This design was run with a modified .lib file in place of the original IHP SG13G2 PDK's. Gate delays, capacitances and power were changed (see the excerpt below), so these are not the results of the original IHP SG13G2. The PDK's .lef, .gds and wire RC files are unchanged.

==> src/rtl/bti_pkg.sv <==
// bti_pkg: shared definitions for the BTI two-requester arbiter.
//   req_id_t       - requester identity stored in the in-order ID queue
//   OSTD_DEPTH_DEF - default maximum number of outstanding downstream requests
//   BTI_TW         - transaction ID width carried in request/response packets
package bti_pkg;

  typedef enum logic {
    REQ_0 = 1'b0,
    REQ_1 = 1'b1
  } req_id_t;

  localparam int OSTD_DEPTH_DEF = 4;
  localparam int BTI_TW         = 4;

endpackage

==> src/rtl/bti_if.sv <==
// BTI request/response channel interfaces.
//   bti_req_if_t : vld/rdy handshake carrying pkt {addr, tid}
//   bti_rsp_if_t : vld/rdy handshake carrying pkt {data, tid, ok}
//   modport mst drives vld and the packet, slv drives rdy.
interface bti_req_if_t #(
  parameter int AW = 32
) ();
  logic                      vld;
  logic                      rdy;
  logic [AW-1:0]             addr;
  logic [bti_pkg::BTI_TW-1:0] tid;

  modport mst (output vld, output addr, output tid, input rdy);
  modport slv (input vld, input addr, input tid, output rdy);
endinterface

interface bti_rsp_if_t #(
  parameter int DW = 32
) ();
  logic                      vld;
  logic                      rdy;
  logic [DW-1:0]             data;
  logic [bti_pkg::BTI_TW-1:0] tid;
  logic                      ok;

  modport mst (output vld, output data, output tid, output ok, input rdy);
  modport slv (input vld, input data, input tid, input ok, output rdy);
endinterface

==> src/rtl/bti_ord_fifo.sv <==
// bti_ord_fifo: in-order queue of requester IDs for outstanding transactions.
//   clk, rst_n : clock, asynchronous active-low reset (pointers/count only)
//   push, din  : enqueue din (caller guarantees not full)
//   pop        : dequeue head (caller guarantees not empty)
//   full/empty : occupancy flags, head : oldest entry
module bti_ord_fifo #(
  parameter int DW    = 1,
  parameter int DEPTH = 4
) (
  input  logic          clk,
  input  logic          rst_n,
  input  logic          push,
  input  logic          pop,
  input  logic [DW-1:0] din,
  output logic          full,
  output logic          empty,
  output logic [DW-1:0] head
);

  localparam int PW = $clog2(DEPTH);

  logic [DW-1:0] mem [DEPTH];
  logic [PW-1:0] wptr;
  logic [PW-1:0] rptr;
  logic [PW:0]   count;

  // Pointers wrap naturally because DEPTH is a power of two.
  always_ff @(posedge clk or negedge rst_n) begin
    if (!rst_n) begin
      wptr  <= '0;
      rptr  <= '0;
      count <= '0;
    end else begin
      if (push) wptr <= wptr + 1'b1;
      if (pop)  rptr <= rptr + 1'b1;
      count <= count + {{PW{1'b0}}, push} - {{PW{1'b0}}, pop};
    end
  end

  always_ff @(posedge clk) begin
    if (push) mem[wptr] <= din;
  end

  assign full  = (count == (PW+1)'(DEPTH));
  assign empty = (count == '0);
  assign head  = mem[rptr];

endmodule

==> src/rtl/bti_arb2.sv <==
// bti_arb2: round-robin arbiter sharing one BTI slave between two requesters.
//   clk, rst_n     : clock, asynchronous active-low reset
//   bti_req_slv0/1 : request channels from requester 0 (ifetch) / 1 (load)
//   bti_rsp_mst0/1 : response channels back to requester 0 / 1
//   bti_req_mst    : shared request channel to the slave (combinational path)
//   bti_rsp_slv    : shared response channel from the slave
// Responses return in order; an ID queue remembers which requester owns each
// outstanding request so responses can be steered back.
module bti_arb2 import bti_pkg::*; #(
  parameter int BTI_AW     = 32,
  parameter int BTI_DW     = 32,
  parameter int OSTD_DEPTH = OSTD_DEPTH_DEF
) (
  input  logic       clk,
  input  logic       rst_n,
  bti_req_if_t.slv   bti_req_slv0,
  bti_rsp_if_t.mst   bti_rsp_mst0,
  bti_req_if_t.slv   bti_req_slv1,
  bti_rsp_if_t.mst   bti_rsp_mst1,
  bti_req_if_t.mst   bti_req_mst,
  bti_rsp_if_t.slv   bti_rsp_slv
);

  req_id_t             prio;
  req_id_t             gnt;
  req_id_t             lock_id;
  req_id_t             head_id;
  logic                lock;
  logic                gnt_vld;
  logic [BTI_AW-1:0]   gnt_addr;
  logic [BTI_DW-1:0]   rsp_data;
  logic                req_hs;
  logic                ord_full;
  logic                ord_empty;
  logic                ord_pop;
  logic [0:0]          ord_head;
  logic                stray_rsp;

  // A request shown downstream but not yet accepted keeps its grant so the
  // packet stays stable across slave back-pressure.
  always_comb begin
    gnt = REQ_0;
    if (lock)                                   gnt = lock_id;
    else if (bti_req_slv0.vld && bti_req_slv1.vld) gnt = prio;
    else if (bti_req_slv1.vld)                  gnt = REQ_1;
  end

  assign gnt_vld  = (gnt == REQ_1) ? bti_req_slv1.vld  : bti_req_slv0.vld;
  assign gnt_addr = (gnt == REQ_1) ? bti_req_slv1.addr : bti_req_slv0.addr;

  assign bti_req_mst.vld  = rst_n & gnt_vld & ~ord_full;
  assign bti_req_mst.addr = gnt_addr;
  assign bti_req_mst.tid  = (gnt == REQ_1) ? bti_req_slv1.tid : bti_req_slv0.tid;

  assign bti_req_slv0.rdy = rst_n & gnt_vld & (gnt == REQ_0) & bti_req_mst.rdy & ~ord_full;
  assign bti_req_slv1.rdy = rst_n & gnt_vld & (gnt == REQ_1) & bti_req_mst.rdy & ~ord_full;

  assign req_hs = bti_req_mst.vld & bti_req_mst.rdy;

  always_ff @(posedge clk or negedge rst_n) begin
    if (!rst_n) begin
      prio    <= REQ_0;
      lock    <= 1'b0;
      lock_id <= REQ_0;
    end else if (req_hs) begin
      prio <= (gnt == REQ_0) ? REQ_1 : REQ_0;
      lock <= 1'b0;
    end else if (bti_req_mst.vld) begin
      lock    <= 1'b1;
      lock_id <= gnt;
    end
  end

  bti_ord_fifo #(
    .DW    (1),
    .DEPTH (OSTD_DEPTH)
  ) u_ordq (
    .clk   (clk),
    .rst_n (rst_n),
    .push  (req_hs),
    .pop   (ord_pop),
    .din   (gnt),
    .full  (ord_full),
    .empty (ord_empty),
    .head  (ord_head)
  );

  assign head_id  = req_id_t'(ord_head);
  assign rsp_data = bti_rsp_slv.data;

  assign bti_rsp_mst0.vld  = rst_n & bti_rsp_slv.vld & ~ord_empty & (head_id == REQ_0);
  assign bti_rsp_mst0.data = rsp_data;
  assign bti_rsp_mst0.tid  = bti_rsp_slv.tid;
  assign bti_rsp_mst0.ok   = bti_rsp_slv.ok;

  assign bti_rsp_mst1.vld  = rst_n & bti_rsp_slv.vld & ~ord_empty & (head_id == REQ_1);
  assign bti_rsp_mst1.data = rsp_data;
  assign bti_rsp_mst1.tid  = bti_rsp_slv.tid;
  assign bti_rsp_mst1.ok   = bti_rsp_slv.ok;

  // With nothing outstanding the slave response has no owner: accept and drop
  // it so the slave cannot deadlock.
  assign bti_rsp_slv.rdy = rst_n & (ord_empty |
                           ((head_id == REQ_1) ? bti_rsp_mst1.rdy : bti_rsp_mst0.rdy));

  assign ord_pop   = bti_rsp_slv.vld & bti_rsp_slv.rdy & ~ord_empty;
  assign stray_rsp = rst_n & bti_rsp_slv.vld & ord_empty;

  always @(posedge clk) begin
    if (rst_n) begin
      stray_chk: assert (!stray_rsp)
        else $warning("bti_arb2: response with no outstanding request dropped");
    end
  end

endmodule

==> src/flat_wrapper.sv <==
// flat-port wrapper written by rule: the top's interface ports become plain ports
module bti_arb2_flat import bti_pkg::*;
#(
  parameter int BTI_AW     = 32,
  parameter int BTI_DW     = 32,
  parameter int OSTD_DEPTH = OSTD_DEPTH_DEF
)
  (clk, rst_n, bti_req_slv0_vld, bti_req_slv0_addr, bti_req_slv0_tid, bti_req_slv0_rdy, bti_rsp_mst0_vld, bti_rsp_mst0_data, bti_rsp_mst0_tid, bti_rsp_mst0_ok, bti_rsp_mst0_rdy, bti_req_slv1_vld, bti_req_slv1_addr, bti_req_slv1_tid, bti_req_slv1_rdy, bti_rsp_mst1_vld, bti_rsp_mst1_data, bti_rsp_mst1_tid, bti_rsp_mst1_ok, bti_rsp_mst1_rdy, bti_req_mst_vld, bti_req_mst_addr, bti_req_mst_tid, bti_req_mst_rdy, bti_rsp_slv_vld, bti_rsp_slv_data, bti_rsp_slv_tid, bti_rsp_slv_ok, bti_rsp_slv_rdy);
  bti_req_if_t bti_req_slv0_i ();
  bti_rsp_if_t bti_rsp_mst0_i ();
  bti_req_if_t bti_req_slv1_i ();
  bti_rsp_if_t bti_rsp_mst1_i ();
  bti_req_if_t bti_req_mst_i ();
  bti_rsp_if_t bti_rsp_slv_i ();
  input  logic clk;
  input  logic rst_n;
  input wire logic [$bits(bti_req_slv0_i.vld)-1:0] bti_req_slv0_vld;
  input wire logic [$bits(bti_req_slv0_i.addr)-1:0] bti_req_slv0_addr;
  input wire logic [$bits(bti_req_slv0_i.tid)-1:0] bti_req_slv0_tid;
  output wire logic [$bits(bti_req_slv0_i.rdy)-1:0] bti_req_slv0_rdy;
  output wire logic [$bits(bti_rsp_mst0_i.vld)-1:0] bti_rsp_mst0_vld;
  output wire logic [$bits(bti_rsp_mst0_i.data)-1:0] bti_rsp_mst0_data;
  output wire logic [$bits(bti_rsp_mst0_i.tid)-1:0] bti_rsp_mst0_tid;
  output wire logic [$bits(bti_rsp_mst0_i.ok)-1:0] bti_rsp_mst0_ok;
  input wire logic [$bits(bti_rsp_mst0_i.rdy)-1:0] bti_rsp_mst0_rdy;
  input wire logic [$bits(bti_req_slv1_i.vld)-1:0] bti_req_slv1_vld;
  input wire logic [$bits(bti_req_slv1_i.addr)-1:0] bti_req_slv1_addr;
  input wire logic [$bits(bti_req_slv1_i.tid)-1:0] bti_req_slv1_tid;
  output wire logic [$bits(bti_req_slv1_i.rdy)-1:0] bti_req_slv1_rdy;
  output wire logic [$bits(bti_rsp_mst1_i.vld)-1:0] bti_rsp_mst1_vld;
  output wire logic [$bits(bti_rsp_mst1_i.data)-1:0] bti_rsp_mst1_data;
  output wire logic [$bits(bti_rsp_mst1_i.tid)-1:0] bti_rsp_mst1_tid;
  output wire logic [$bits(bti_rsp_mst1_i.ok)-1:0] bti_rsp_mst1_ok;
  input wire logic [$bits(bti_rsp_mst1_i.rdy)-1:0] bti_rsp_mst1_rdy;
  output wire logic [$bits(bti_req_mst_i.vld)-1:0] bti_req_mst_vld;
  output wire logic [$bits(bti_req_mst_i.addr)-1:0] bti_req_mst_addr;
  output wire logic [$bits(bti_req_mst_i.tid)-1:0] bti_req_mst_tid;
  input wire logic [$bits(bti_req_mst_i.rdy)-1:0] bti_req_mst_rdy;
  input wire logic [$bits(bti_rsp_slv_i.vld)-1:0] bti_rsp_slv_vld;
  input wire logic [$bits(bti_rsp_slv_i.data)-1:0] bti_rsp_slv_data;
  input wire logic [$bits(bti_rsp_slv_i.tid)-1:0] bti_rsp_slv_tid;
  input wire logic [$bits(bti_rsp_slv_i.ok)-1:0] bti_rsp_slv_ok;
  output wire logic [$bits(bti_rsp_slv_i.rdy)-1:0] bti_rsp_slv_rdy;
  assign bti_req_slv0_i.vld = bti_req_slv0_vld;
  assign bti_req_slv0_i.addr = bti_req_slv0_addr;
  assign bti_req_slv0_i.tid = bti_req_slv0_tid;
  assign bti_req_slv0_rdy = bti_req_slv0_i.rdy;
  assign bti_rsp_mst0_vld = bti_rsp_mst0_i.vld;
  assign bti_rsp_mst0_data = bti_rsp_mst0_i.data;
  assign bti_rsp_mst0_tid = bti_rsp_mst0_i.tid;
  assign bti_rsp_mst0_ok = bti_rsp_mst0_i.ok;
  assign bti_rsp_mst0_i.rdy = bti_rsp_mst0_rdy;
  assign bti_req_slv1_i.vld = bti_req_slv1_vld;
  assign bti_req_slv1_i.addr = bti_req_slv1_addr;
  assign bti_req_slv1_i.tid = bti_req_slv1_tid;
  assign bti_req_slv1_rdy = bti_req_slv1_i.rdy;
  assign bti_rsp_mst1_vld = bti_rsp_mst1_i.vld;
  assign bti_rsp_mst1_data = bti_rsp_mst1_i.data;
  assign bti_rsp_mst1_tid = bti_rsp_mst1_i.tid;
  assign bti_rsp_mst1_ok = bti_rsp_mst1_i.ok;
  assign bti_rsp_mst1_i.rdy = bti_rsp_mst1_rdy;
  assign bti_req_mst_vld = bti_req_mst_i.vld;
  assign bti_req_mst_addr = bti_req_mst_i.addr;
  assign bti_req_mst_tid = bti_req_mst_i.tid;
  assign bti_req_mst_i.rdy = bti_req_mst_rdy;
  assign bti_rsp_slv_i.vld = bti_rsp_slv_vld;
  assign bti_rsp_slv_i.data = bti_rsp_slv_data;
  assign bti_rsp_slv_i.tid = bti_rsp_slv_tid;
  assign bti_rsp_slv_i.ok = bti_rsp_slv_ok;
  assign bti_rsp_slv_rdy = bti_rsp_slv_i.rdy;
  bti_arb2 #(.BTI_AW(BTI_AW), .BTI_DW(BTI_DW), .OSTD_DEPTH(OSTD_DEPTH)) u_core (.clk(clk), .rst_n(rst_n), .bti_req_slv0(bti_req_slv0_i), .bti_rsp_mst0(bti_rsp_mst0_i), .bti_req_slv1(bti_req_slv1_i), .bti_rsp_mst1(bti_rsp_mst1_i), .bti_req_mst(bti_req_mst_i), .bti_rsp_slv(bti_rsp_slv_i));
endmodule
==> config.mk <==
export PLATFORM = ihp-sg13g2
export DESIGN_NAME = bti_arb2_flat
export DESIGN_NICKNAME = d
export VERILOG_FILES = /design/src/rtl/bti_pkg.sv /design/src/rtl/bti_if.sv /design/src/rtl/bti_ord_fifo.sv /design/src/rtl/bti_arb2.sv /design/src/flat_wrapper.sv
export SDC_FILE = /design/constraint.sdc
export NUM_CORES = 1
export LEC_CHECK = 0
export BUFFER_PORTS_ARGS = -buffer_cell sg13g2_buf_2
export CORE_ASPECT_RATIO = 1.2
export CORE_MARGIN = 24
export CORE_UTILIZATION = 36
export CTS_BUF_LIST = sg13g2_buf_16
export CTS_CLUSTER_DIAMETER = 60
export CTS_CLUSTER_SIZE = 6
export DETAILED_ROUTE_END_ITERATION = 16
export LIB_FILES = /design/modified/sg13g2_stdcell_typ_1p20V_25C.lib
export PLACE_DENSITY = 0.9
export REMOVE_ABC_BUFFERS = 1
export SLEW_MARGIN = 20
export SYNTH_ARGS = -nofsm -noshare
export SYNTH_HDL_FRONTEND = slang
export SYNTH_SLANG_ARGS = --single-unit
==> constraint.sdc <==
create_clock -name clk -period 2.11 [get_ports clk]
set_input_delay 0.3165 -clock clk [delete_from_list [all_inputs] [get_ports clk]]
set_output_delay 0.3165 -clock clk [all_outputs]
set_load 0.1 [all_outputs]
==> ihp-sg13g2_excerpts/config.mk <==
# Excerpt of ihp-sg13g2/config.mk
# A value set with ?= is a default, which the design's own settings replace.
export DONT_USE_CELLS += \
sg13g2_lgcp_1 \
sg13g2_sighold \
sg13g2_slgcp_1 \
sg13g2_dfrbp_2
export IO_PLACER_V ?= Metal2
export IO_PLACER_H ?= Metal3
export CORE_MARGIN ?= 17.5
export PLACE_DENSITY ?= 0.65
export MIN_ROUTING_LAYER    ?= Metal2
export MAX_ROUTING_LAYER    ?= Metal5
==> ihp-sg13g2_excerpts/tech.lef <==
# Excerpt of ihp-sg13g2/lef/sg13g2_tech.lef
LAYER Metal1
  TYPE ROUTING ;
  DIRECTION HORIZONTAL ;
  PITCH 0.42 ;
  WIDTH 0.16 ;
END Metal1
LAYER Metal2
  TYPE ROUTING ;
  DIRECTION VERTICAL ;
  PITCH 0.48 ;
  WIDTH 0.20 ;
END Metal2
LAYER Metal3
  TYPE ROUTING ;
  DIRECTION HORIZONTAL ;
  PITCH 0.42 ;
  WIDTH 0.20 ;
END Metal3
LAYER Metal4
  TYPE ROUTING ;
  DIRECTION VERTICAL ;
  PITCH 0.48 ;
  WIDTH 0.20 ;
END Metal4
LAYER Metal5
  TYPE ROUTING ;
  DIRECTION HORIZONTAL ;
  PITCH 0.42 ;
  WIDTH 0.20 ;
END Metal5
# Excerpt of ihp-sg13g2/lef/sg13g2_stdcell.lef
SITE CoreSite
  CLASS CORE ;
  SIZE 0.48 BY 3.78 ;
END CoreSite
==> ihp-sg13g2_excerpts/setRC.tcl <==
# Excerpt of ihp-sg13g2/setRC.tcl
# kohm/um and pF/um, for estimates until the routed wires are extracted.
set_layer_rc -layer Metal2 -resistance 2.53519E-03 -capacitance 1.69121E-04
set_layer_rc -layer Metal3 -resistance 1.54329E-03 -capacitance 1.82832E-04
set_layer_rc -layer Metal4 -resistance 6.31424E-04 -capacitance 1.66454E-04
set_layer_rc -layer Metal5 -resistance 6.84051E-04 -capacitance 8.57431E-05
set_wire_rc -signal -resistance 2.07259E-03 -capacitance 1.73072E-04
set_wire_rc -clock -resistance 2.48603E-03 -capacitance 1.44812E-04
==> ihp-sg13g2_excerpts/modified/cells.lib <==
/* modified .lib (not the original values) */
/* Excerpt of the modified library that the flow read. Cells: for some kinds of gate, the type with
   the most total area after synthesis (run 1). It also covers part of the worst setup path after
   layout (run 1). Delay tables are given for some arcs of that path, cut to the rows and columns
   near its slews and loads. Where several tables fit an arc's edges, the slowest sets its delay;
   tables that set no delay on this path are left out. Further tables are examples, with their first
   few index points only. Everything else is left out. */
/* /design/modified/sg13g2_stdcell_typ_1p20V_25C.lib (modified) */
library (sg13g2_stdcell_typ_1p20V_25C) {
  delay_model : table_lookup;
  capacitive_load_unit (1,pf);
  leakage_power_unit : "1pW";
  time_unit : "1ns";
  voltage_unit : "1V";
  input_threshold_pct_fall : 50;
  input_threshold_pct_rise : 50;
  nom_voltage : 1.2;
  output_threshold_pct_fall : 50;
  output_threshold_pct_rise : 50;
  slew_lower_threshold_pct_fall : 20;
  slew_lower_threshold_pct_rise : 20;
  slew_upper_threshold_pct_fall : 80;
  slew_upper_threshold_pct_rise : 80;
  power_lut_template (POWER_7x7ds1) {
    variable_1 : input_transition_time;
    variable_2 : total_output_net_capacitance;
  }
  lu_table_template (TIMING_DELAY_7x7ds1) {
    variable_1 : input_net_transition;
    variable_2 : total_output_net_capacitance;
  }
  power_lut_template (passive_POWER_7x1ds1) {
    variable_1 : input_transition_time;
  }
  cell (sg13g2_a21oi_1) {
    area : 9.072;
    cell_leakage_power : 46.9356;
    pin (Y) {
      direction : "output";
      function : "!((A1*A2)+B1)";
      max_capacitance : 0.3;
      timing () {
        related_pin : "A1";
        timing_sense : negative_unate;
        timing_type : combinational;
        cell_rise (TIMING_DELAY_7x7ds1) {
          index_1 ("0.0186, 0.0966, 0.174");
          index_2 ("0.001, 0.0234, 0.039");
          values ( \
            "0.0347135, 0.13224, 0.198865", \
            "0.0537594, 0.15626, 0.223198", \
            "0.0641851, 0.176454, 0.244244" \
          );
        }
      }
    }
    pin (A1) {
      direction : "input";
      capacitance : 0.00295364;
    }
    pin (A2) {
      direction : "input";
      capacitance : 0.0029885;
    }
    pin (B1) {
      direction : "input";
      capacitance : 0.00282072;
    }
  }
  cell (sg13g2_and2_1) {
    area : 9.072;
    cell_leakage_power : 66.0528;
    pin (X) {
      direction : "output";
      function : "(A*B)";
      max_capacitance : 0.3;
      timing () {
        related_pin : "A";
        timing_sense : positive_unate;
        timing_type : combinational;
        cell_rise (TIMING_DELAY_7x7ds1) {
          index_1 ("0.0186, 0.0966");
          index_2 ("0.001, 0.0234, 0.039");
          values ( \
            "0.051712, 0.105364, 0.139452", \
            "0.07682, 0.131231, 0.16526" \
          );
        }
      }
    }
    pin (A) {
      direction : "input";
      capacitance : 0.00266969;
    }
    pin (B) {
      direction : "input";
      capacitance : 0.00266293;
    }
  }
  cell (sg13g2_buf_1) {
    area : 7.2576;
    cell_leakage_power : 47.4363;
    pin (X) {
      direction : "output";
      function : "A";
      max_capacitance : 0.3;
      internal_power () {
        related_pin : "A";
        rise_power (POWER_7x7ds1) {
          index_1 ("0.0186, 0.0966, 0.174");
          index_2 ("0.001, 0.0234, 0.039");
          values ( \
            "0.00611443, 0.00655313, 0.00654186", \
            "0.00582406, 0.00618365, 0.00626582", \
            "0.00586471, 0.0061285, 0.00613772" \
          );
        }
      }
    }
    pin (A) {
      direction : "input";
      capacitance : 0.00219549;
    }
  }
  cell (sg13g2_buf_2) {
    area : 9.072;
    pin (X) {
      direction : "output";
      function : "A";
      max_capacitance : 0.6;
      timing () {
        related_pin : "A";
        timing_sense : positive_unate;
        timing_type : combinational;
        cell_fall (TIMING_DELAY_7x7ds1) {
          index_1 ("0.0186, 0.0966");
          index_2 ("0.0468, 0.078, 0.1296");
          values ( \
            "0.14463, 0.186093, 0.253918", \
            "0.188976, 0.230539, 0.298323" \
          );
        }
      }
    }
    pin (A) {
      direction : "input";
      capacitance : 0.00254068;
    }
  }
  cell (sg13g2_dfrbpq_1) {
    area : 48.9888;
    cell_leakage_power : 224.627;
    pin (Q) {
      direction : "output";
      function : "IQ";
      max_capacitance : 0.3;
      timing () {
        related_pin : "CLK";
        timing_sense : non_unate;
        timing_type : rising_edge;
        cell_fall (TIMING_DELAY_7x7ds1) {
          index_1 ("0.0186, 0.0966");
          index_2 ("0.001, 0.0234");
          values ( \
            "0.169714, 0.23003", \
            "0.211083, 0.271538" \
          );
        }
      }
    }
    pin (CLK) {
      direction : "input";
      capacitance : 0.0026035;
      internal_power () {
        rise_power (passive_POWER_7x1ds1) {
          index_1 ("0.0186, 0.0966, 0.174");
          values ( \
            "0.0203261, 0.0196153, 0.0196639" \
          );
        }
      }
    }
    pin (D) {
      direction : "input";
      capacitance : 0.00133444;
    }
    pin (RESET_B) {
      direction : "input";
      capacitance : 0.00478146;
    }
    ff (IQ,IQN) {
      clear : "RESET_B'";
      clocked_on : "CLK";
      next_state : "D";
    }
  }
  cell (sg13g2_inv_1) {
    area : 5.4432;
    cell_leakage_power : 46.6224;
    pin (Y) {
      direction : "output";
      function : "!(A)";
      max_capacitance : 0.3;
      timing () {
        related_pin : "A";
        timing_sense : negative_unate;
        timing_type : combinational;
        cell_rise (TIMING_DELAY_7x7ds1) {
          index_1 ("0.0186, 0.0966, 0.174");
          index_2 ("0.001, 0.0234");
          values ( \
            "0.01748, 0.0721624", \
            "0.0338584, 0.108272", \
            "0.0420404, 0.136876" \
          );
        }
      }
    }
    pin (A) {
      direction : "input";
      capacitance : 0.00212191;
    }
  }
  cell (sg13g2_mux2_1) {
    area : 18.144;
    cell_leakage_power : 174.901;
    pin (X) {
      direction : "output";
      function : "(!S*A0)+(S*A1)";
      max_capacitance : 0.3;
      timing () {
        related_pin : "S";
        timing_sense : negative_unate;
        timing_type : combinational;
        when : "(A0 * !A1)";
        cell_fall (TIMING_DELAY_7x7ds1) {
          index_1 ("0.0966, 0.174, 0.3294");
          index_2 ("0.001, 0.0234, 0.039");
          values ( \
            "0.20639, 0.285596, 0.329095", \
            "0.231919, 0.310984, 0.354661", \
            "0.268538, 0.347716, 0.391273" \
          );
        }
      }
      internal_power () {
        related_pin : "S";
        rise_power (POWER_7x7ds1) {
          index_1 ("0.0186, 0.0966");
          index_2 ("0.001, 0.0234, 0.039");
          values ( \
            "0.0114367, 0.0119163, 0.0119509", \
            "0.0113216, 0.0117769, 0.0118505" \
          );
        }
      }
    }
    pin (A0) {
      direction : "input";
      capacitance : 0.00233566;
    }
    pin (A1) {
      direction : "input";
      capacitance : 0.00242307;
    }
    pin (S) {
      direction : "input";
      capacitance : 0.00424226;
    }
  }
  cell (sg13g2_nand2b_1) {
    area : 9.072;
    pin (Y) {
      direction : "output";
      function : "!(!A_N*B)";
      max_capacitance : 0.3;
      timing () {
        related_pin : "A_N";
        timing_sense : positive_unate;
        timing_type : combinational;
        cell_fall (TIMING_DELAY_7x7ds1) {
          index_1 ("0.0186, 0.0966");
          index_2 ("0.001, 0.0234");
          values ( \
            "0.0620238, 0.157099", \
            "0.0939095, 0.189572" \
          );
        }
      }
    }
    pin (A_N) {
      direction : "input";
      capacitance : 0.00235429;
    }
    pin (B) {
      direction : "input";
      capacitance : 0.00317664;
    }
  }
  cell (sg13g2_nand3_1) {
    area : 9.072;
    cell_leakage_power : 36.6176;
    pin (Y) {
      direction : "output";
      function : "!(A*B*C)";
      max_capacitance : 0.3;
    }
    pin (A) {
      direction : "input";
      capacitance : 0.00302376;
    }
    pin (B) {
      direction : "input";
      capacitance : 0.00315996;
    }
    pin (C) {
      direction : "input";
      capacitance : 0.00312813;
    }
  }
  cell (sg13g2_nor2_1) {
    area : 7.2576;
    cell_leakage_power : 62.1926;
    pin (Y) {
      direction : "output";
      function : "!(A+B)";
      max_capacitance : 0.3;
      timing () {
        related_pin : "A";
        timing_sense : negative_unate;
        timing_type : combinational;
        cell_rise (TIMING_DELAY_7x7ds1) {
          index_1 ("0.0186, 0.0966, 0.174");
          index_2 ("0.001, 0.0234, 0.039");
          values ( \
            "0.0335583, 0.138334, 0.210157", \
            "0.0524885, 0.163232, 0.235297", \
            "0.0627744, 0.184957, 0.257941" \
          );
        }
      }
    }
    pin (A) {
      direction : "input";
      capacitance : 0.00246295;
    }
    pin (B) {
      direction : "input";
      capacitance : 0.00236444;
    }
  }
  cell (sg13g2_o21ai_1) {
    area : 9.072;
    cell_leakage_power : 92.4472;
    pin (Y) {
      direction : "output";
      function : "!((A1+A2)*B1)";
      max_capacitance : 0.3;
      timing () {
        related_pin : "A2";
        timing_sense : negative_unate;
        timing_type : combinational;
        cell_rise (TIMING_DELAY_7x7ds1) {
          index_1 ("0.0186, 0.0966, 0.174");
          index_2 ("0.001, 0.0234");
          values ( \
            "0.0520506, 0.192564", \
            "0.0782287, 0.224273", \
            "0.0966024, 0.255248" \
          );
        }
      }
    }
    pin (A1) {
      direction : "input";
      capacitance : 0.00340527;
    }
    pin (A2) {
      direction : "input";
      capacitance : 0.00337401;
    }
    pin (B1) {
      direction : "input";
      capacitance : 0.00324173;
    }
  }
  cell (sg13g2_tiehi) {
    area : 7.2576;
    cell_leakage_power : 28.4524;
    pin (L_HI) {
      direction : "output";
      function : "1";
    }
  }
  cell (sg13g2_xnor2_1) {
    area : 14.5152;
    cell_leakage_power : 75.9591;
    pin (Y) {
      direction : "output";
      function : "!(A^B)";
      max_capacitance : 0.3;
      timing () {
        related_pin : "A";
        timing_sense : non_unate;
        timing_type : combinational;
        cell_rise (TIMING_DELAY_7x7ds1) {
          index_1 ("0.0186, 0.0966");
          index_2 ("0.001, 0.0234, 0.039");
          values ( \
            "0.041341, 0.141675, 0.210024", \
            "0.0622727, 0.166123, 0.234748" \
          );
        }
      }
    }
    pin (A) {
      direction : "input";
      capacitance : 0.00449743;
    }
    pin (B) {
      direction : "input";
      capacitance : 0.00407065;
    }
  }
}
# results with the modified .lib
* Use of the excerpt's cells after synthesis (run 1) *
cells by type
  cell              count  area (um^2)
  mux2_1            41     743.9
  dfrbpq_1          14     685.8
  buf_1             74     537.1
  xnor2_1           7      101.6
  nor2_1            7      50.8
  and2_1            5      45.4
  buf_2             5      45.4
  nand3_1           4      36.3
  inv_1             6      32.7
  a21oi_1           2      18.1
  o21ai_1           2      18.1
  nand2b_1          1      9.1
  tiehi             1      7.3
  other types (12)  18     226.8
  all cells         187    2558.3

* Slew, load and delay along the final worst setup path (run 1) *
With extracted wires. A load is pins plus wire; the timer also models wire resistance, so a delay can differ from the table's value at that load.

launch
  kind = reg2out
  clock arrival at the launching flip-flop = 0.1452 ns

arcs
  cell      pins      transitions   input wire delay (ns)  input slew (ns)  load (pF)  arc delay (ns)
  dfrbpq_1  CLK to Q  rise to fall  0.0000                 0.0256           0.0145     0.2096
  nand2b_1  A_N to Y  fall to fall  0.0002                 0.0578           0.0082     0.1088
  o21ai_1   A2 to Y   fall to rise  0.0001                 0.0598           0.0118     0.1350
  buf_2     A to X    rise to rise  0.0002                 0.1326           0.0302     0.1776
  buf_1     A to X    rise to rise  0.0001                 0.0862           0.0434     0.2364
  mux2_1    S to X    rise to fall  0.0007                 0.2145           0.0051     0.2561
  buf_2     A to X    fall to fall  0.0000                 0.0481           0.1048     0.2367

at the end point
  arrival = 1.5085 ns
  data required time = 1.7935 ns
  slack = 0.2850 ns

# results with the modified .lib
==> summary.md, run 1 <==
| Metric | Value |
|---|---|
| Outcome | `completed` |
| CTS sink count | `14` |
| Postcts setup bufs | `0` |
| Fraction of layout cells with a size suffix above 1 | `52.0%` |
| Post-synth top area share | `29.1%` |
| Final Max Tran Viols | `0` |
| Synth-to-Final Area Change | `28.7%` |
| Compound-gate portion of the synthesized area | `2.91%` |
| # DRC | `0` |
| First-pass GRT wire length | `13.2 mm` |
| Design Area, Final | `3290 um^2` |
| Mux share of post-synthesis cell area | `31.3%` |
| Nets@finish | `363` |
| Total congestion overflow | `0` |
| Minimum clock period after layout | `1830 ps` |
| Max-cap violations | `0` |
| DR iter-0 viols | `63` |
| Via count | `1435` |
| Starting density of the core | `38.3%` |
| DP Area | `3160 um^2` |
| RSZ-0062 raised after global routing | `false` |
| Vias in the first global route | `1436` |
| P_int | `1870 uW` |
| Peak ir drop on the vdd network | `4.16 mV` |
| IO Count | `233` |
| Power Density | `975 nW/um^2` |
| P_sw | `1340 uW` |
| Most used cell, CP | `buf_2` |
| Final Hold Fails | `0` |
| # diodes | `0` |
| Top FF cell, synth | `dfrbpq_1` |
| Register area share after synthesis | `26.8%` |
| Row count | `23` |
| CP Launch Type | `flip-flop` |
| Hold-fix buffers, CTS | `0` |
| XOR/XNOR Fraction of Synth Area | `4.54%` |
| Total GRT Usage | `7.68%` |
| Clk buf depth | `2` |
| Fmax | `548 MHz` |
| Root buffer cell | `buf_16` |
| DRT Pass-1 Iters | `4` |
| Main combinational cell family by area after synthesis | `multiplexers` |
| Max-fanout violation count | `0` |
| Yosys Warn Count | `1` |
| Chip width | `125 um` |
| Sw Ratio | `41.6%` |
| Crit Path Class | `flip-flop to output pin` |
| # resized after CTS | `0` |
| Largest net degree at the start of global routing | `9` |
| Port Buf Inserts | `121` |
| Unique cell type count in the Yosys netlist | `25` |
| Slowest stage delay, CP | `260 ps` |
| WP data arrival | `1510 ps` |
| Syn_area_per_cell | `13.7 um^2` |
| Crit path cell chain | `nand2b_1 -> o21ai_1 -> buf_2 -> buf_1 -> mux2_1 -> buf_2` |
| Total CTS buffers | `3` |
| Layout fillers | `385` |
| Synthesized cell area | `2560 um^2` |
| Largest cells by area after synthesis | `mux2_1 (29%), dfrbpq_1 (27%), buf_1 (21%)` |
| Detailed Place HPWL | `9.47 mm` |
| Leading area contributor after synthesis | `mux2_1` |
| Commonest cells post-synth | `buf_1 (74), mux2_1 (41), dfrbpq_1 (14)` |
| Leak Pwr | `0.117 uW` |
| Critical Path Fanout Max | `8` |
| Req. time, crit path | `1790 ps` |
| H-tree levels | `1` |
| Final antenna-violating net count | `0` |
| CTS tree | `done` |
| Tcrit/Tclk final | `86.5%` |
| Top-count cell post-synth | `buf_1` |
| WL final | `10.6 mm` |
| Seq cells post-synth | `14` |
| Initial antenna violation count | `0` |
| Post-route setup slack | `285 ps` |
| Vias per Instance | `5.88` |
| Hold Crit Class | `flip-flop to flip-flop` |
| Placement Setup Slack | `281 ps` |
| Die Ht | `140 um` |
| Relative slew slack | `89.3%` |
| Core ar. | `6680 um^2` |
| Tapcell Cnt | `0` |
| Clock network power share | `9.0%` |
| Sequential share of power | `32.9%` |
| WL/cell | `43.5 um` |
| Slowest CP cell | `mux2_1` |
| Critical Path End Type | `output pin` |
| Layout Skew | `0.810 ps` |
| Syn Inst Count | `187` |
| Final setup fails | `0` |
| Gate power share | `58.1%` |
| Die area | `17500 um^2` |
| Worst-Margin Slew | `268 ps` |
| Simple-gate portion of the synthesized area | `9.50%` |
| Hold WS | `286 ps` |
| CTS clock-pin slew for the worst setup and hold paths | `30 ps` |
| RePlAce Congestion | `0.667` |
| Skew-Pair Late Insertion Delay | `150 ps` |
==> cells by family after synthesis <==
kind of cell,Yosys count
compound gates,7
xor+xnor,8
buf+inv,86
flops,14
mux,43
other cells,1
simple gates,28
==> layout make-up <==
cell class | instances | area [um^2] | area share (%)
multi-input cells | 86 | 1240 | 37.5
repair buffers | 131 | 1170 | 35.6
flip-flops and latches | 14 | 686 | 20.8
clock buffers | 3 | 136 | 4.13
inverters | 6 | 32.7 | 0.992
tie cells | 4 | 29.0 | 0.882
==> registers in the layout, summed over array words and instances, names as in the netlist <==
signal and count:
u_core.u_ordq.count 3, u_core.prio 1, u_core.lock 1, u_core.u_ordq.wptr 2, u_core.u_ordq.rptr 2, u_core.u_ordq.mem 4, u_core.lock_id 1
==> layer usage <==
metal | wire [um] | global-route usage [%] | up-vias
Metal1 | - | - | 668
Metal2 | 3650 | 12.1 | 642
Metal3 | 5780 | 14.7 | 56
Metal4 | 118 | 0 | 69
Metal5 | 1060 | 3.15 | -
==> final timing paths <==
path                       slack [ps]                   from                      to  depth (start not counted)
min in group asynchronous         420                  rst_n   u_core.u_ordq.wptr[0]                          1
max in group asynchronous        1330                  rst_n             u_core.lock                          2
setup reg to reg                  870  u_core.u_ordq.rptr[0]  u_core.u_ordq.count[2]                          6
setup / recovery                  280            u_core.lock    bti_req_mst_addr[26]                          6
hold / removal                    290  u_core.u_ordq.rptr[1]   u_core.u_ordq.rptr[1]                          1
hold reg to reg                   290  u_core.u_ordq.rptr[1]   u_core.u_ordq.rptr[1]                          1
==> power by group through the flow <==
stage / sequential [uW] / combinational (uW) / clock, uW
4_1_cts: 1060 / 1880 / 292
5_1_grt: 1070 / 1930 / 303
3_5_place_dp: 1060 / 1870 / 0
6_report: 1060 / 1860 / 290
2_1_floorplan: 1040 / 1600 / 0
3_3_place_gp: 1060 / 1860 / 0
==> critical path, delay by kind of cell, from the launching register on <==
kind	cells	cell delay, ps
AO/OA/AOI/OAI	1	140
buffers and inverters	3	660
flip-flops	1	210
multiplexers	1	260
AND/OR/NAND/NOR	1	110
==> placed cells by master, fill, tap and decap left out, drive strengths merged <==
cell    instances
a22oi           1
nor3            4
dfrbpq         14
and3            1
tiehi           4
nand3b          1
mux4            1
and2            5
a21o            1
a21oi           2
xor2            1
xnor2           7
nand3           4
nand2b          1
inv             6
o21ai           2
mux2           42
nor2            7
buf           134
a221oi          1
nand2           5
==> through the flow <==
step	setup TNS (ps)	total power, uW	std cells	utilization [%]
after floorplan	-15760	2640	110	-
final	0	3210	244	49.3
after global placement	0	2910	241	47.3
after detailed placement	0	2940	241	47.3
after global routing	0	3310	244	49.3
after CTS	0	3230	244	49.3
(Power assumes the default switching activity.)
==> inputs of run 2 (changes only) <==
Settings changed: GPL_TIMING_DRIVEN from default to 0.
# results with the modified .lib
==> run 2 against run 1 <==
Combinational power increased by 3%. Setup slack got worse by 150 ps. Sequential cell count unchanged. Non-clock buffer count unchanged. Hold slack got worse by 0.57 ps. First-iteration DRC count increased by 30%. Power increased by 1.4%. Critical path depth increased by 2. Highest routed layer unchanged. Largest power group unchanged. Clock skew about the same. Routed wire length increased by 0.84%. Sequential power about the same.
==> summary.md, run 2 (same netlist as run 1, synthesis figures left out) <==
| Metric | Value |
|---|---|
| Tcrit/Tclk final | `93.6% (was 86.5%)` |
| Detailed Place HPWL | `9.52 mm (was 9.47 mm)` |
| Skew-Pair Late Insertion Delay | `140 ps (was 150 ps)` |
| CP bufs+invs | `5 (was 3)` |
| Final core utilization | `50.2% (was 49.3%)` |
| WL final | `10.7 mm (was 10.6 mm)` |
| CP Launch Type | `input pin (was flip-flop)` |
| Total GRT Usage | `7.65% (was 7.68%)` |
| WL/cell | `43.8 um (was 43.5 um)` |
| CTS clock-pin slew for the worst setup and hold paths | `20 ps (was 30 ps)` |
| Chip width | `125 um (unchanged)` |
| Commonest non-fill, non-tap cell in the layout | `buf_2 (unchanged)` |
| Nets@finish | `363 (unchanged)` |
| DRT Pass-1 Iters | `4 (unchanged)` |
| Leak Pwr | `0.116 uW (was 0.117 uW)` |
| P_int | `1910 uW (was 1870 uW)` |
| Crit path cell chain | `buf_2 -> nand2b_1 -> o21ai_1 -> buf_2 -> buf_2 -> buf_2 -> mux2_1 -> buf_2 (was nand2b_1 -> o21ai_1 -> buf_2 -> buf_1 -> mux2_1 -> buf_2)` |
| Via count | `1448 (was 1435)` |
| CP top delay family | `buffers and inverters (unchanged)` |
| Fmax | `506 MHz (was 548 MHz)` |
| Commonest non-fill, non-tap cells in the layout | `buf_2 (118), mux2_1 (41), dfrbpq_1 (14), buf_4 (9) (was buf_2 (122), mux2_1 (41), dfrbpq_1 (14), buf_1 (9))` |
| # diodes | `0 (unchanged)` |
| Total congestion overflow | `0 (unchanged)` |
| Row count | `23 (unchanged)` |
| Hold Crit Class | `flip-flop to flip-flop (unchanged)` |
| Sw Ratio | `41.3% (was 41.6%)` |
| Sequential share of power | `32.4% (was 32.9%)` |
| Vias in the first global route | `1465 (was 1436)` |
| Worst-Margin Slew | `266 ps (was 268 ps)` |
| Die Ht | `140 um (unchanged)` |
| Final antenna-violating net count | `0 (unchanged)` |
| RSZ-0062 raised after global routing | `false (unchanged)` |
| Most flop-heavy register | `u_core.u_ordq.mem (unchanged)` |
| Largest net degree at the start of global routing | `9 (unchanged)` |
| Largest register FFs | `4 (unchanged)` |
| Critical Path End Type | `output pin (unchanged)` |
| Layout Skew | `1.02 ps (was 0.810 ps)` |
| Max-cap violations | `0 (unchanged)` |
| Slowest stage delay, CP | `240 ps (was 260 ps)` |
| Vias per Instance | `5.93 (was 5.88)` |
| Final Max Tran Viols | `0 (unchanged)` |
| Crit Path Class | `input pin to output pin (was flip-flop to output pin)` |
| Tapcell Cnt | `0 (unchanged)` |
| Post-route setup slack | `134 ps (was 285 ps)` |
| Total CTS buffers | `3 (unchanged)` |
| P_sw | `1350 uW (was 1340 uW)` |
| Fraction of layout cells with a size suffix above 1 | `54.1% (was 52.0%)` |
| Final Hold Fails | `0 (unchanged)` |
| H-tree levels | `1 (unchanged)` |
| # DRC | `0 (unchanged)` |
| Clock network power share | `8.9% (was 9.0%)` |
| CTS sink count | `14 (unchanged)` |
| Die area | `17500 um^2 (unchanged)` |
| Critical path origin | `bti_req_slv1_vld (was u_core.lock)` |
| Hold_sp | `u_core.u_ordq.rptr[1] (unchanged)` |
| Most used cell, CP | `buf_2 (unchanged)` |
| WP data arrival | `1660 ps (was 1510 ps)` |
| Hold-fix buffers, CTS | `0 (unchanged)` |
| IO Count | `233 (unchanged)` |
| Root buffer cell | `buf_16 (unchanged)` |
| Max-fanout violation count | `0 (unchanged)` |
| Req. time, crit path | `1790 ps (about the same)` |
| Port Buf Inserts | `121 (unchanged)` |
| Initial antenna violation count | `0 (unchanged)` |
| Core ar. | `6680 um^2 (unchanged)` |
| Placement Setup Slack | `-207 ps (was 281 ps)` |
| Final setup fails | `0 (unchanged)` |
| Synth-to-Final Area Change | `30.9% (was 28.7%)` |
| CTS tree | `done (unchanged)` |
| RePlAce Congestion | `0.659 (was 0.667)` |
| DR iter-0 viols | `82 (was 63)` |
| Slowest CP cell | `buf_2 (was mux2_1)` |
| Minimum clock period after layout | `1980 ps (was 1830 ps)` |
| Critical Path Fanout Max | `8 (unchanged)` |
| Peak ir drop on the vdd network | `4.28 mV (was 4.16 mV)` |
| Outcome | `completed (unchanged)` |
| Relative slew slack | `89.4% (was 89.3%)` |
| Biggest regs | `u_core.u_ordq.mem x4, u_core.u_ordq.count x3 (unchanged)` |
| Gate power share | `58.7% (was 58.1%)` |
| R2R Path Start | `u_core.u_ordq.count[0] (was u_core.u_ordq.rptr[0])` |
| Clk buf depth | `2 (unchanged)` |
| Power Density | `972 nW/um^2 (was 975 nW/um^2)` |
| Starting density of the core | `38.3% (unchanged)` |
| First-pass GRT wire length | `13.2 mm (about the same)` |
[run 2: cell types whose count changed in the layout (fill, tap and decap cells not counted)]
cell,before,now
buf_1,9,4
buf_2,122,118
buf_4,0,9
[run 2: path summary, 6_finish.rpt]
kind                                               to  slack (ps)  depth (start not counted)
worst max-delay path              bti_req_mst_addr[2]         130                          8
worst min-delay path            u_core.u_ordq.rptr[1]         290                          1
worst max register to register   u_core.u_ordq.mem[1]         830                          7
worst min register to register  u_core.u_ordq.rptr[1]         290                          1
max in group asynchronous       u_core.u_ordq.wptr[1]        1440                          2
min in group asynchronous       u_core.u_ordq.rptr[0]         570                          2
[run 2: power by group through the flow]
stage / clock (uW) / combinational [uW] / sequential (uW)
floorplan: 0 / 1600 / 1040
global placement: 0 / 1960 / 1060
detailed placement: 0 / 1870 / 1060
CTS: 292 / 1890 / 1060
global route: 302 / 1980 / 1070
finish: 288 / 1910 / 1050
[run 2: routing by layer]
metal,global-route usage [%],wire [um],vias up
Metal5,3.15,1070,-
Metal4,0,131,71
Metal2,11.3,3660,648
Metal1,-,-,665
Metal3,15.1,5840,64
[run 2: layout make-up]
class,count,area [um^2]
clock buffer,3,136
fill,385,3330
inverter,6,32.7
multi-input combinational,86,1240
sequential,14,686
tie,4,29.0
timing repair buffer,131,1230
[run 2: timing repair]
item / 4_1_cts / 5_1_grt
setup endpoints to repair: 16 / 16
resized for setup: 6 / 9
pin swaps: 0 / 1
setup buffers: 0 / 1
[run 2: metrics by stage]
| step | area [um^2] | TNS (ps) | hold WS [ps] | cells | total power (uW) |
|---|---|---|---|---|---|
| 3_3_place_gp | 3080 | -33770 | 279 | 231 | 3020 |
| 5_1_grt | 3350 | 0 | 295 | 244 | 3350 |
| 2_1_floorplan | 1980 | -15760 | 266 | 110 | 2640 |
| 4_1_cts | 3290 | 0 | 291 | 243 | 3230 |
| 3_5_place_dp | 3150 | -2900 | 281 | 240 | 2930 |
| 6_report | 3350 | 0 | 286 | 244 | 3260 |
[run 2: worst register-to-register path, stage by stage (launching register included)]
cell and delay (ps):
dfrbpq_1 250, nor2_1 70, a221oi_1 150, and3_1 140, buf_1 180, nand2_1 110
nor2_1 60, mux2_1 190
==> inputs of run 3 (changes only) <==
Settings changed: PLACE_DENSITY 0.9 to 0.95.
# results with the modified .lib
==> run 3 against run 2 <==
Clock skew fell by 0.56 ps. Final area fell by 0.22%. Critical path depth did not move. Power rose by 0.43%. Highest routed layer is now Metal4.
==> summary.md, run 3 (same netlist as run 1, synthesis figures left out) <==
| Metric | Value |
|---|---|
| Outcome | `completed (unchanged)` |
| Leak Pwr | `0.116 uW (about the same)` |
| Commonest non-fill, non-tap cells in the layout | `buf_2 (118), mux2_1 (41), dfrbpq_1 (14), buf_4 (8) (was buf_2 (118), mux2_1 (41), dfrbpq_1 (14), buf_4 (9))` |
| Peak ir drop on the vdd network | `4.43 mV (was 4.28 mV)` |
| Final setup fails | `0 (unchanged)` |
| Nets@finish | `363 (unchanged)` |
| Tapcell Cnt | `0 (unchanged)` |
| Vias in the first global route | `1456 (was 1465)` |
| Root buffer cell | `buf_16 (unchanged)` |
| Fmax | `504 MHz (was 506 MHz)` |
| R2R cell count | `7 (unchanged)` |
| Hold Crit Class | `flip-flop to flip-flop (unchanged)` |
| Largest register FFs | `4 (unchanged)` |
| Worst Hold Endpoint | `u_core.u_ordq.rptr[1] (unchanged)` |
| Die area | `17500 um^2 (unchanged)` |
| Placement Setup Slack | `-170 ps (was -207 ps)` |
| Largest net degree at the start of global routing | `9 (unchanged)` |
| # diodes | `0 (unchanged)` |
| Hold-fix buffers, CTS | `0 (unchanged)` |
| Port Buf Inserts | `121 (unchanged)` |
| Detailed Place HPWL | `11.1 mm (was 9.52 mm)` |
| First-pass GRT wire length | `15.5 mm (was 13.2 mm)` |
| R2R Setup Slk | `800 ps (was 830 ps)` |
| Initial antenna violation count | `0 (unchanged)` |
| H-tree levels | `1 (unchanged)` |
| Vias per Instance | `5.82 (was 5.93)` |
| Hold_sp | `u_core.u_ordq.rptr[1] (unchanged)` |
| Tcrit/Tclk final | `94.0% (was 93.6%)` |
| Biggest regs | `u_core.u_ordq.mem x4, u_core.u_ordq.count x3 (unchanged)` |
| Post-route setup slack | `126 ps (was 134 ps)` |
| Minimum clock period after layout | `1980 ps (about the same)` |
| Final Max Tran Viols | `0 (unchanged)` |
| CTS clock-pin slew for the worst setup and hold paths | `30 ps (was 20 ps)` |
| RSZ-0062 raised after global routing | `false (unchanged)` |
| CTS tree | `done (unchanged)` |
| Row count | `23 (unchanged)` |
| Max-cap violations | `0 (unchanged)` |
| Core ar. | `6680 um^2 (unchanged)` |
| Critical Path End Type | `output pin (unchanged)` |
| R2R Path Start | `u_core.u_ordq.count[0] (unchanged)` |
| Layout Skew | `0.459 ps (was 1.02 ps)` |
| Layout fillers | `390 (was 385)` |
| Crit Path Class | `flip-flop to output pin (was input pin to output pin)` |
| IO Count | `233 (unchanged)` |
| Clk buf depth | `2 (unchanged)` |
| Worst-Margin Slew | `282 ps (was 266 ps)` |
| CTS sink count | `14 (unchanged)` |
| Design Area, Final | `3340 um^2 (was 3350 um^2)` |
| # DRC | `0 (unchanged)` |
| Via count | `1421 (was 1448)` |
| Max-fanout violation count | `0 (unchanged)` |
| Power Density | `978 nW/um^2 (was 972 nW/um^2)` |
| Total GRT Usage | `9.02% (was 7.65%)` |
| DRT Pass-1 Iters | `6 (was 4)` |
| Worst hold path depth | `1 (unchanged)` |
| Chip width | `125 um (unchanged)` |
| Final Hold Fails | `0 (unchanged)` |
| RePlAce Congestion | `0.585 (was 0.659)` |
| Skew-Pair Late Insertion Delay | `140 ps (about the same)` |
| FF-to-FF End | `u_core.u_ordq.mem[1] (unchanged)` |
| Critical Path Fanout Max | `8 (unchanged)` |
| Die Ht | `140 um (unchanged)` |
| Relative slew slack | `88.8% (was 89.4%)` |
| WL final | `12.1 mm (was 10.7 mm)` |
| CP Launch Type | `flip-flop (was input pin)` |
| Total congestion overflow | `0 (unchanged)` |
| Req. time, crit path | `1790 ps (about the same)` |
| Fraction of layout cells with a size suffix above 1 | `53.7% (was 54.1%)` |
| Commonest non-fill, non-tap cell in the layout | `buf_2 (unchanged)` |
| DR iter-0 viols | `78 (was 82)` |
| Final antenna-violating net count | `0 (unchanged)` |
| Synth-to-Final Area Change | `30.6% (was 30.9%)` |
| Starting density of the core | `38.3% (unchanged)` |
| DP Area | `3150 um^2 (about the same)` |
| WP data arrival | `1670 ps (was 1660 ps)` |
| WL/cell | `49.6 um (was 43.8 um)` |
| Most flop-heavy register | `u_core.u_ordq.mem (unchanged)` |
| Total CTS buffers | `3 (unchanged)` |
-- run 3: worst max-delay path: stages (launching register included) --
cell and delay, ps:
dfrbpq_1 230, nand2b_1 120, o21ai_1 80, buf_2 150, buf_2 150, buf_2 170
buf_2 200, mux2_1 240, buf_4 180
-- run 3: layer usage --
metal	GRT usage, %	vias up	routed length, um
Metal1	-	665	-
Metal5	0	-	0
Metal2	23.8	676	6730
Metal3	11.8	80	4620
Metal4	2.26	0	750
-- run 3: stage by stage --
stage                     power, uW  TNS (ps)  utilization, %  hold WS, ps  instances
after global routing           3370         0            50.1          310        244
after global placement         3020    -35520            46.1          279        231
after floorplan                2640    -15760               -          266        110
final                          3270         0            50.1          295        244
after CTS                      3270         0            50.0          292        244
after detailed placement       2950     -1260            47.2          282        241
-- run 3: worst max-delay path by stage --
| stage | from | endpoint | slack (ps) | cells past startpoint |
|---|---|---|---|---|
| after floorplan | bti_req_slv1_vld | bti_req_mst_addr[0] | -410 | 3 |
| final | u_core.lock | bti_req_mst_addr[4] | 130 | 8 |
| after CTS | u_core.lock | bti_req_mst_addr[15] | 4 | 7 |
| after global placement | bti_req_slv1_vld | bti_req_mst_addr[0] | -900 | 5 |
| after detailed placement | bti_req_slv0_vld | bti_req_mst_addr[21] | -170 | 10 |
| after global routing | u_core.lock | bti_req_mst_tid[2] | 10 | 8 |
-- run 3: timing repair --
item,in CTS,in global routing
endpoints found under the setup margin,8,16
setup buffers,0,0
resized for setup,10,3
-- run 3: report_power, final --
group / switching [uW] / total, uW / internal, uW
clock network: 66.6 / 288 / 221
logic: 1230 / 1920 / 694
registers: 72.8 / 1060 / 990
total: 1360 / 3270 / 1900
-- run 3: cell type report --
class / count / area (um^2) / area share [%]
clock buffer: 3 / 136 / 4.07
inverter: 6 / 32.7 / 0.977
multi-input combinational: 86 / 1240 / 37.0
sequential: 14 / 686 / 20.5
tie: 4 / 29.0 / 0.869
timing repair buffer: 131 / 1220 / 36.6
